--- config.mk ---
export PLATFORM = asap7
export DESIGN_NAME = if_stage
export DESIGN_NICKNAME = d
export VERILOG_FILES = /design/src/rtl/if_stage.sv
export SDC_FILE = /design/constraint.sdc
export NUM_CORES = 1
export LEC_CHECK = 0
export CAP_MARGIN = 20
export CORE_MARGIN = 0.75
export CORE_UTILIZATION = 50
export CORNER = TC
export CTS_CLUSTER_DIAMETER = 5
export DETAILED_ROUTE_END_ITERATION = 8
export DONT_BUFFER_PORTS = 1
export PLACE_DENSITY = 0.73
export SLEW_MARGIN = 20
export SYNTH_ARGS = -nofsm -noshare
export SYNTH_HDL_FRONTEND = slang
export SYNTH_SLANG_ARGS = --single-unit
--- constraint.sdc ---
# times in ps, capacitances in fF
create_clock -name clk_i -period 290 [get_ports clk_i]
set_input_delay 58 -clock clk_i [delete_from_list [all_inputs] [get_ports clk_i]]
set_output_delay 58 -clock clk_i [all_outputs]
set_load 2 [all_outputs]
--- src/rtl/if_stage.sv ---
// rtl/if_stage.sv - instruction fetch stage: bus handshake, prefetch FIFO, IF/ID register
// One outstanding transaction; the credit check keeps the FIFO from ever overflowing.
module if_stage #(
  parameter logic [31:0] BOOT_ADDR  = 32'h0000_0000,
  parameter int          FIFO_DEPTH = 2
) (
  input  logic        clk_i,
  input  logic        rst_ni,
  output logic        instr_req_o,
  output logic [31:0] instr_addr_o,
  input  logic        instr_gnt_i,
  input  logic        instr_rvalid_i,
  input  logic [31:0] instr_rdata_i,
  input  logic        instr_err_i,
  input  logic        redirect_i,
  input  logic [31:0] redirect_pc_i,
  input  logic        stall_id_i,
  output logic        instr_valid_id_o,
  output logic [31:0] instr_rdata_id_o,
  output logic [31:0] pc_id_o,
  output logic        fetch_err_id_o
);
  localparam int AW = $clog2(FIFO_DEPTH);
  localparam int CW = AW + 2;
  localparam logic [1:0] S_IDLE = 2'd0;
  localparam logic [1:0] S_REQ  = 2'd1;
  localparam logic [1:0] S_WAIT = 2'd2;

  logic [1:0]    state_q, state_d;
  logic [31:0]   fetch_pc_q, req_addr_q, out_pc_q;
  logic          discard_q;
  logic [31:0]   fifo_pc   [FIFO_DEPTH];
  logic [31:0]   fifo_data [FIFO_DEPTH];
  logic          fifo_err  [FIFO_DEPTH];
  logic [AW-1:0] rd_ptr_q, wr_ptr_q;
  logic [AW:0]   count_q;

  logic [31:0] target;
  logic        in_wait, in_req, ok, resp_ok, resp_acc, comb_req, grant;
  logic        fifo_empty, load_ok, bypass, push, pop;

  assign target   = {redirect_pc_i[31:2], 2'b00};
  assign in_wait  = (state_q == S_WAIT);
  assign in_req   = (state_q == S_REQ);
  assign ok       = (CW'(count_q) + CW'(in_wait)) < CW'(FIFO_DEPTH);
  assign resp_ok  = in_wait & instr_rvalid_i;
  assign resp_acc = resp_ok & ~discard_q & ~redirect_i;
  // Back-to-back request in the response cycle; suppressed on redirect so the old PC is never issued.
  assign comb_req = resp_ok & ok & ~redirect_i;

  assign instr_req_o  = in_req | comb_req;
  assign instr_addr_o = in_req ? req_addr_q : fetch_pc_q;
  assign grant        = instr_req_o & instr_gnt_i;

  assign fifo_empty = (count_q == '0);
  assign load_ok    = ~redirect_i & ~stall_id_i;
  assign bypass     = resp_acc & fifo_empty & load_ok;
  assign push       = resp_acc & ~bypass;
  assign pop        = load_ok & ~fifo_empty;

  always_comb begin
    state_d = state_q;
    case (state_q)
      S_IDLE: if (redirect_i || ok) state_d = S_REQ;
      S_REQ:  if (instr_gnt_i) state_d = S_WAIT;
      S_WAIT: begin
        if (instr_rvalid_i) begin
          if (grant)                 state_d = S_WAIT;
          else if (redirect_i || ok) state_d = S_REQ;
          else                       state_d = S_IDLE;
        end
      end
      default: state_d = S_IDLE;
    endcase
  end

  always_ff @(posedge clk_i or negedge rst_ni) begin
    if (!rst_ni) begin
      state_q    <= S_IDLE;
      fetch_pc_q <= BOOT_ADDR;
      req_addr_q <= BOOT_ADDR;
      out_pc_q   <= '0;
      discard_q  <= 1'b0;
    end else begin
      state_q <= state_d;
      if (!in_req && state_d == S_REQ) req_addr_q <= redirect_i ? target : fetch_pc_q;
      if (grant) out_pc_q <= instr_addr_o;
      // A stale request (discard set while in REQ) does not advance the fetch PC when granted.
      if (redirect_i) fetch_pc_q <= target;
      else if (grant && !(in_req && discard_q)) fetch_pc_q <= fetch_pc_q + 32'd4;
      if (redirect_i) discard_q <= in_req | (in_wait & ~instr_rvalid_i);
      else if (resp_ok) discard_q <= 1'b0;
    end
  end

  always_ff @(posedge clk_i or negedge rst_ni) begin
    if (!rst_ni) begin
      rd_ptr_q <= '0;
      wr_ptr_q <= '0;
      count_q  <= '0;
    end else if (redirect_i) begin
      rd_ptr_q <= '0;
      wr_ptr_q <= '0;
      count_q  <= '0;
    end else begin
      if (push) wr_ptr_q <= wr_ptr_q + AW'(1);
      if (pop)  rd_ptr_q <= rd_ptr_q + AW'(1);
      if (push && !pop)      count_q <= count_q + (AW+1)'(1);
      else if (pop && !push) count_q <= count_q - (AW+1)'(1);
    end
  end

  always_ff @(posedge clk_i) begin
    if (push) begin
      fifo_pc[wr_ptr_q]   <= out_pc_q;
      fifo_data[wr_ptr_q] <= instr_rdata_i;
      fifo_err[wr_ptr_q]  <= instr_err_i;
    end
  end

  always_ff @(posedge clk_i or negedge rst_ni) begin
    if (!rst_ni) begin
      instr_valid_id_o <= 1'b0;
      instr_rdata_id_o <= 32'h0000_0013;
      pc_id_o          <= '0;
      fetch_err_id_o   <= 1'b0;
    end else if (redirect_i) begin
      instr_valid_id_o <= 1'b0;
    end else if (!stall_id_i) begin
      if (!fifo_empty) begin
        instr_valid_id_o <= 1'b1;
        pc_id_o          <= fifo_pc[rd_ptr_q];
        instr_rdata_id_o <= fifo_data[rd_ptr_q];
        fetch_err_id_o   <= fifo_err[rd_ptr_q];
      end else if (bypass) begin
        instr_valid_id_o <= 1'b1;
        pc_id_o          <= out_pc_q;
        instr_rdata_id_o <= instr_rdata_i;
        fetch_err_id_o   <= instr_err_i;
      end else begin
        instr_valid_id_o <= 1'b0;
      end
    end
  end
endmodule

==> flow_metrics.env, run 1 <==
export IMPL_synthCells=1545
export IMPL_setup_slack_ps=-66.65
export IMPL_synth_cell_types=37
export IMPL_p_sw_mw=1.748
export IMPL_synthArstFlopShare=0.5616
export IMPL_p_sw_frac=0.3406
export IMPL_core_area_um2=424.4
export IMPL_gp_congestion=0.5606
export IMPL_htreeDepth=2
export IMPL_clock_path_buffers=3
export IMPL_p_leak_nw=249.1
export IMPL_grt_max_degree=163
export IMPL_holdPathStages=4
export IMPL_worst_slew_margin_rel=0.5767
export IMPL_final_layout_size_suffix_gt1_frac=0.4211
export IMPL_grtUsageTotal=0.1258
export IMPL_dr_wl_m4_um=664
export IMPL_portBuffers=0
export IMPL_wire_per_inst_um=2.400
export IMPL_initial_utilization=0.5056
export IMPL_drt_total_wl_um=5244
export IMPL_drc=0
export IMPL_utilization=0.6312
export IMPL_wl_m3_um=2614
export IMPL_cts_made_buffers=44
export IMPL_dp_slack_ps=-16.43
export IMPL_grt_pass1_wl_um=7907
export IMPL_final_common_cell="BUFx2"
export IMPL_m2Wirelength_um=1831
export IMPL_drt_iter0_drc=381
export IMPL_dp_hpwl_um=3138
export IMPL_ys_ff_latch=292
export IMPL_multi_input_area_um2=101.1
export IMPL_worstSetupEndpointType="output pin"
export IMPL_period_minus_slack_ps=356.6
export IMPL_power_frac_seq=0.414
export IMPL_placed_area_um2=227.3
export IMPL_syn_to_final_growth_pct=24.84
export IMPL_pwr_share_clk=0.224
export IMPL_cp_required_ps=232
export IMPL_fin_crit_sh=1.230
export IMPL_ys_flop_type="DFFASRHQNx1"
export IMPL_rows=76
export IMPL_die_area_um2=493.5
export IMPL_hold_class="input port to register"
export IMPL_stdcell_area_um2=267.9
export IMPL_critPathKind="register to output pin"
export IMPL_tns_ps=-9145
export IMPL_violations="negative setup slack"
export IMPL_drv_slew=0
export IMPL_fin_worst_skew_ps=6.226
export IMPL_synth_area_um2=214.6
export IMPL_vias=16310
export IMPL_root_buffer="BUFx4"
export IMPL_rsz0062_at_grt="true"
export IMPL_final_seq_area_um2=99.49
export IMPL_layout_common_cells="BUFx2 (210), DFFASRHQNx1 (164), TIEHIx1 (164)"
export IMPL_die_y_um=22.22
export IMPL_status="finished with violations"
export IMPL_reg2reg_depth=10
export IMPL_setup_viol=320
export IMPL_max_clock_freq_mhz=2804
export IMPL_cts_sinks=292
export IMPL_grt_remaining_overflow=0
export IMPL_ant_nets=0
export IMPL_clock_latency_ps=101
export IMPL_grt_pass1_vias=14780
export IMPL_via_per_inst=7.462
export IMPL_clk_pin_slew_ps=15
export IMPL_arrival_ps=299
export IMPL_worst_slew_pin_slew_ps=135.4
export IMPL_powerDensity_nw_per_um2=19160
export IMPL_syn_area_per_cell_um2=0.1389
export IMPL_hold_viol=0
export IMPL_ys_seq_area_frac=0.4637
export IMPL_cp_start_kind="register"
export IMPL_ys_warn_count=1
export IMPL_whs_ps=8.857
export IMPL_tritoncts="done"
export IMPL_diodes=0
export IMPL_die_w_um=22.22
export IMPL_path_max_fanout=6
export IMPL_pwr_share_comb=0.361
export IMPL_final_net_count=2071
export IMPL_max_vdd_ir_drop_uv=7885
export IMPL_fillers=2061
export IMPL_io_pins=170
export IMPL_drt_pass1_iterations=4
export IMPL_drv_cap=0
export IMPL_intPower_mw=3.384
per-layer routing:
layer  track usage  part of all wire  vias up
M7               0                 0        -
M6               0                 0        0
M5         0.02212             0.026        0
M4         0.03581              0.13      156
M3          0.2663              0.50     1152
M2          0.2894              0.35     8992
M1               -                 -     6005
registers in the layout, summed over array words and instances, names as in the netlist, 2 cells and up:
name	flops
fifo_data	64
fifo_pc	62
instr_rdata_id_o	32
out_pc_q	31
pc_id_o	31
req_addr_q	31
fetch_pc_q	30
count_q	2
fifo_err	2
state_q	2
synth_stat cells (30+ instances only):
cell,count,share of area
DFFASRHQNx1,164,0.29
AO21x1,149,0.061
AND2x2,141,0.057
INVx1,132,0.027
NAND2x1,131,0.053
DFFHQNx1,128,0.17
BUFx2,123,0.042
OA21x2,118,0.056
AOI21x1,115,0.063
OA211x2,74,0.040
NOR2x1,58,0.024
OR2x2,41,0.017
AO221x1,36,0.024
OR4x1,30,0.014
cells by family after synthesis:
| logic type | synth area share |
|---|---|
| flops | 0.4637 |
| other cells | 0.0002038 |
| xor+xnor | 0.0007474 |
| compound gates | 0.2710 |
| simple gates | 0.1927 |
| buf+inv | 0.07169 |
stage by stage:
step	total power [mW]	instances
6_report	5.132	2185
5_1_grt	5.298	2185
4_1_cts	5.120	2147
3_5_place_dp	3.763	1828
3_3_place_gp	3.738	1828
2_1_floorplan	3.488	1708
what timing repair did:
action	CTS	global route
setup endpoints to repair	124	320
hold buffers	187	14
setup buffers	25	11
cloned	28	12
hold endpoints to repair	336	40
pin swaps	32	8
critical path, stage by stage (launching register included):
cell and delay, ps:
DFFASRHQNx1 59, BUFx6f 23, BUFx12f 16, AND2x4 24, BUFx12f 22, NAND2x2 15, OA21x2 30
final timing paths:
path                           startpoint                   end  slack (ps)
setup / recovery               state_q[1]      instr_addr_o[30]         -67
hold / removal                instr_gnt_i          out_pc_q[25]           9
setup reg to reg               state_q[1]        fetch_err_id_o         -41
hold reg to reg            fifo_pc[0][15]        fifo_pc[0][15]          51
max in group asynchronous          rst_ni         req_addr_q[3]          97
min in group asynchronous          rst_ni  instr_rdata_id_o[12]          23
area by class of cell:
cell class                      instances  area share
Clock buffer                           65     0.03701
Clock inverter                         14    0.006314
Inverter                              132     0.02172
Multi-Input combinational cell        994      0.3773
Sequential cell                       292      0.3714
Tap cell                              152     0.01655
Tie cell                              164     0.02678
Timing Repair Buffer                  372      0.1429
power by group through the flow:
stage | clock [mW] | sequential, mW | combinational, mW
4_1_cts | 1.16 | 2.12 | 1.84
3_5_place_dp | 0 | 2.15 | 1.61
6_report | 1.15 | 2.13 | 1.86
5_1_grt | 1.21 | 2.15 | 1.94
3_3_place_gp | 0 | 2.14 | 1.60
2_1_floorplan | 0 | 2.11 | 1.38
(Power assumes the default switching activity.)
==> run 2, diff against run 1 <==
CORE_UTILIZATION = 57   (was 50)
PLACE_DENSITY = 0.81   (was 0.73)
==> run 2 against run 1 <==
  * The run still ends with negative setup slack unresolved
  * Sequential power is essentially flat
  * Power grew 6.2%
  * Routed wire length grew 3.8%
  * Register-to-register slack gained 3 ps
  * Critical endpoint is now instr_addr_o[20]
  * Clock skew grew 1.4 ps
  * Final cell count grew 0.14%
  * Critical path depth shrank 1
==> flow_metrics.env, run 2 (synthesis results as in run 1) <==
export IMPL_status="finished with violations"
export IMPL_violations="negative setup slack"
export IMPL_largest_register="fifo_data"
export IMPL_max_clock_freq_mhz=2850
export IMPL_clock_path_buffers=3
export IMPL_grt_pass1_vias=14690
export IMPL_final_net_count=2083
export IMPL_portBuffers=0
export IMPL_final_seq_area_um2=99.49
export IMPL_diodes=0
export IMPL_final_cells=2188
export IMPL_critPathKind="register to output pin"
export IMPL_fin_crit_sh=1.210
export IMPL_final_layout_size_suffix_gt1_frac=0.4350
export IMPL_period_minus_slack_ps=350.9
export IMPL_grt_remaining_overflow=0
export IMPL_stdcell_area_um2=272.6
export IMPL_dp_hpwl_um=3013
export IMPL_cp_required_ps=232
export IMPL_drv_cap=0
export IMPL_reg_top3="fifo_data (64), fifo_pc (62), instr_rdata_id_o (32)"
export IMPL_fin_worst_skew_ps=7.629
export IMPL_vias=16830
export IMPL_drt_pass1_iterations=5
export IMPL_core_area_um2=371.6
export IMPL_root_buffer="BUFx4"
export IMPL_rows=71
export IMPL_powerDensity_nw_per_um2=20000
export IMPL_setup_slack_ps=-60.86
export IMPL_utilization=0.7334
export IMPL_final_common_cell="BUFx2"
export IMPL_setup_viol=263
export IMPL_hold_class="input port to register"
export IMPL_initial_utilization=0.5774
export IMPL_clock_latency_ps=103
export IMPL_tns_ps=-5877
export IMPL_path_max_fanout=6
export IMPL_grtUsageTotal=0.1315
export IMPL_max_vdd_ir_drop_uv=6732
export IMPL_die_area_um2=436.9
export IMPL_via_per_inst=7.693
export IMPL_die_w_um=20.90
export IMPL_gp_congestion=0.5701
export IMPL_cp_start_kind="register"
export IMPL_placed_area_um2=226.6
export IMPL_arrival_ps=293
export IMPL_hold_viol=0
export IMPL_tritoncts="done"
export IMPL_drc=0
export IMPL_drt_iter0_drc=437
export IMPL_syn_to_final_growth_pct=27.02
export IMPL_layout_common_cells="BUFx2 (204), DFFASRHQNx1 (164), TIEHIx1 (164)"
export IMPL_worstSetupEndpointType="output pin"
export IMPL_cts_made_buffers=42
export IMPL_ant_nets=0
export IMPL_worst_slew_margin_rel=0.6333
export IMPL_htreeDepth=2
export IMPL_multi_input_area_um2=102.4
export IMPL_grt_max_degree=158
export IMPL_clk_pin_slew_ps=15
export IMPL_post_place_cells=1818
export IMPL_worst_slew_pin_slew_ps=117.3
export IMPL_largest_reg_flops=64
export IMPL_cts_sinks=292
export IMPL_dp_slack_ps=-14.77
export IMPL_rsz0062_at_grt="true"
export IMPL_fillers=1525
export IMPL_io_pins=170
export IMPL_drv_slew=0
export IMPL_wire_per_inst_um=2.489
export IMPL_die_y_um=20.90
export IMPL_p_leak_nw=257.6
export IMPL_drt_total_wl_um=5445
export IMPL_grt_pass1_wl_um=7500
-- run 2: cell types whose count changed in the layout (fill, tap and decap cells not counted), sizes merged --
cell and change:
CKINVDC -1, OR3 -1, INV -1, BUF +17, AO21 -1
-- run 2: final cells by class --
type	count	share of cell area
inverter	132	0.02140
multi-input combinational	992	0.3757
clock buffer	66	0.04039
timing repair buffer	388	0.1514
sequential	292	0.3650
clock inverter	12	0.004600
tap	142	0.01519
tie	164	0.02632
-- run 2: per-stage QoR --
step,total power [mW],hold WS (ps)
floorplan,3.488,31.33
global placement,3.684,43.44
detailed placement,3.716,43.40
CTS,5.098,0.03611
global route,5.590,0.3371
finish,5.451,8.237
-- run 2: final timing paths --
kind / startpoint / to / slack [ps] / cells past startpoint
setup / recovery: state_q[1] / instr_addr_o[20] / -61 / 5
hold / removal: redirect_pc_i[28] / fetch_pc_q[28] / 8 / 5
setup reg to reg: state_q[0] / req_addr_q[16] / -38 / 10
hold reg to reg: fifo_pc[0][23] / fifo_pc[0][23] / 51 / 1
max in group asynchronous: rst_ni / fetch_pc_q[29] / 139 / 7
min in group asynchronous: rst_ni / instr_rdata_id_o[4] / 11 / 5
-- run 2: power breakdown --
part / switching (mW) / internal, mW
clock: 0.494 / 0.749
sequential: 0.340 / 1.81
combinational: 1.02 / 1.05
total: 1.85 / 3.60
-- run 2: critical path: stages (launching register included) --
cell and delay [ps]:
DFFASRHQNx1 67, BUFx6f 25, AND2x4 26, BUFx6f 26, NAND2x1 13, OA21x2 31
-- run 2: repair_timing --
item | in CTS | in global routing
pin swaps | 24 | 61
gates cloned | 4 | 39
setup buffers | 13 | 43
setup endpoints to repair | 70 | 219
hold buffers | 186 | 6
hold endpoints to repair | 334 | 12
-- run 2: metal layers --
layer  GRT usage  vias up  wire [um]
M7             0        -          0
M6             0        0          0
M5       0.03104        0        159
M4       0.03550      169        780
M3        0.2775     1519       2846
M2        0.2987     9119       1659
M1             -     6026          -
==> run 3, diff against run 2 <==
==> constraint.sdc (replaced) <==
# times in ps, capacitances in fF
create_clock -name clk_i -period 290 [get_ports clk_i]
set_input_delay 29 -clock clk_i [delete_from_list [all_inputs] [get_ports clk_i]]
set_output_delay 29 -clock clk_i [all_outputs]
set_load 2 [all_outputs]
==> run 3 against run 2 <==
  * The run still ends with negative setup slack unresolved
  * Cell area up 3.7%
  * Count of clock-buffer cells in the layout stayed put
  * Global-route usage rose by 0.74 points
  * Clock skew increased by 0.45 ps
  * Combinational power increased by 9%
  * Via count grew 4.2%
  * Setup slack improved by 16 ps
  * Worst hold slack lost 1.3 ps
  * First-iteration DRC count increased by 9.4%
  * Clock power shrank 6%
==> flow_metrics.env, run 3 (synthesis results as in run 1) <==
export IMPL_status="finished with violations"
export IMPL_violations="negative setup slack"
export IMPL_min_from="instr_rdata_i[23]"
export IMPL_crit_reg2reg_launch="state_q[0]"
export IMPL_largest_register="fifo_data"
export IMPL_grt_max_degree=144
export IMPL_worstSetupEndpointType="output pin"
export IMPL_fillers=1414
export IMPL_critPathSlowestCell="DFFASRHQNx1"
export IMPL_diodes=0
export IMPL_fin_crit_sh=1.153
export IMPL_final_net_count=2189
export IMPL_drc=0
export IMPL_root_buffer="BUFx4"
export IMPL_crit_family="buffers and inverters"
export IMPL_drt_pass1_iterations=4
export IMPL_wire_per_inst_um=2.458
export IMPL_ant_nets=0
export IMPL_htreeDepth=2
export IMPL_critPathKind="register to output pin"
export IMPL_placed_area_um2=227.2
export IMPL_cp_required_ps=261
export IMPL_drv_cap=0
export IMPL_grt_pass1_vias=15590
export IMPL_cp_depth=7
export IMPL_path_common_cell="BUFx6f"
export IMPL_largest_reg_flops=64
export IMPL_clock_latency_ps=99
export IMPL_powerDensity_nw_per_um2=19790
export IMPL_rr_endpoint="req_addr_q[18]"
export IMPL_worst_slew_pin_slew_ps=135.9
export IMPL_grtUsageTotal=0.1389
export IMPL_max_vdd_ir_drop_uv=6350
export IMPL_setup_viol=320
export IMPL_stdcell_area_um2=282.5
export IMPL_grt_pass1_wl_um=7952
export IMPL_final_common_cell="BUFx2"
export IMPL_rsz0062_at_grt="true"
export IMPL_io_pins=170
export IMPL_hold_class="input port to register"
export IMPL_path_max_fanout=5
export IMPL_die_w_um=20.90
export IMPL_cp_cell_sequence="INVx2 > BUFx6f > BUFx6f > BUFx12f > AND3x1 > AOI21x1 > BUFx3"
export IMPL_cp_startpoint="state_q[0]"
export IMPL_drt_iter0_drc=478
export IMPL_period_minus_slack_ps=334.4
export IMPL_clock_path_buffers=3
export IMPL_drv_slew=0
export IMPL_timing_reg2reg_setup_slack_ps=-40
export IMPL_cpPeakStageDelay_ps=65
export IMPL_cp_num_buf_inv=5
export IMPL_final_seq_area_um2=99.49
export IMPL_vias=17540
export IMPL_arrival_ps=305
export IMPL_hold_viol=0
export IMPL_drt_total_wl_um=5628
export IMPL_cp_start_kind="register"
export IMPL_tns_ps=-7430
export IMPL_core_area_um2=371.6
export IMPL_crit_end="instr_addr_o[9]"
export IMPL_die_area_um2=436.9
export IMPL_portBuffers=0
export IMPL_fin_worst_skew_ps=8.082
export IMPL_via_per_inst=7.658
export IMPL_worst_slew_margin_rel=0.5752
export IMPL_clk_pin_slew_ps=16
export IMPL_setup_slack_ps=-44.44
export IMPL_initial_utilization=0.5774
export IMPL_gp_congestion=0.5668
export IMPL_rows=71
export IMPL_max_clock_freq_mhz=2990
export IMPL_syn_to_final_growth_pct=31.66
export IMPL_cts_made_buffers=40
export IMPL_whs_ps=6.910
export IMPL_dp_hpwl_um=2975
export IMPL_reg_top3="fifo_data (64), fifo_pc (62), instr_rdata_id_o (32)"
export IMPL_final_layout_size_suffix_gt1_frac=0.4767
export IMPL_reg2reg_depth=10
export IMPL_p_leak_nw=266.3
export IMPL_grt_remaining_overflow=0
export IMPL_layout_common_cells="BUFx2 (291), DFFASRHQNx1 (164), TIEHIx1 (164)"
export IMPL_die_y_um=20.90
export IMPL_tritoncts="done"
export IMPL_cts_sinks=292
export IMPL_multi_input_area_um2=106.0
[run 3: cell types whose count changed in the layout (fill, tap and decap cells not counted), moves of 5 or more]
cell / delta
AND2x2: -23
AND2x4: +23
BUFx10: +9
BUFx12f: -6
BUFx2: +87
BUFx3: +19
BUFx4f: +5
INVx3: -5
NAND2x1: -11
NAND2x2: +11
NOR2x1: -20
NOR2x2: +20
[run 3: what timing repair did]
| item | 4_1_cts | 5_1_grt |
|---|---|---|
| setup buffers | 28 | 47 |
| hold buffers | 270 | 16 |
| pin swaps | 19 | 62 |
| endpoints found under the setup margin | 243 | 273 |
| gates cloned | 15 | 23 |
| endpoints found under the hold margin | 395 | 16 |
[run 3: worst min-delay path by stage]
stage                          endpoint  slack (ps)  cells after the start
floorplan           instr_rdata_id_o[0]           2                      0
CTS                       fetch_pc_q[8]        0.06                      5
detailed placement  instr_rdata_id_o[5]          16                      0
finish                 fifo_data[0][23]           7                      5
global placement    instr_rdata_id_o[7]          15                      0
global route           fifo_data[0][12]        -0.3                      5
[run 3: worst min-delay path, stage by stage]
cell and delay (ps):
BUFx2 15, BUFx2 17, BUFx2 18, BUFx2 19, AO21x1 21
[run 3: stage by stage]
| stage | worst slack, ps | cells | utilization | power [mW] |
|---|---|---|---|---|
| 4_1_cts | -46.22 | 2208 | 0.7146 | 5.243 |
| 2_1_floorplan | -20.34 | 1708 | - | 3.487 |
| 3_5_place_dp | -8.909 | 1823 | 0.6113 | 3.800 |
| 3_3_place_gp | -8.571 | 1823 | 0.6113 | 3.771 |
| 5_1_grt | -59.97 | 2290 | 0.7602 | 5.730 |
| 6_report | -44.44 | 2290 | 0.7602 | 5.591 |
[run 3: layer usage]
layer / track usage / wire length (um) / vias to the layer above / part of all wire
M1: - / - / 6239 / -
M2: 0.3118 / 1674 / 9522 / 0.30
M3: 0.2999 / 3005 / 1562 / 0.53
M4: 0.03729 / 786 / 212 / 0.14
M5: 0.02778 / 161 / 2 / 0.029
M6: 0 / 0 / 0 / 0
M7: 0 / 0 / - / 0
[run 3: report_power, final]
part,internal [mW],switching [mW]
Combinational,1.18,1.07
Clock,0.700,0.472
Sequential,1.81,0.369
Total,3.68,1.91
[run 3: final cells by class]
type	count	area share
multi-input cells	994	0.3751
flip-flops and latches	292	0.3522
repair buffers	494	0.1719
clock buffers	66	0.03742
tie cells	164	0.02539
inverters	132	0.02064
well taps	142	0.01466
clock inverters	6	0.002735
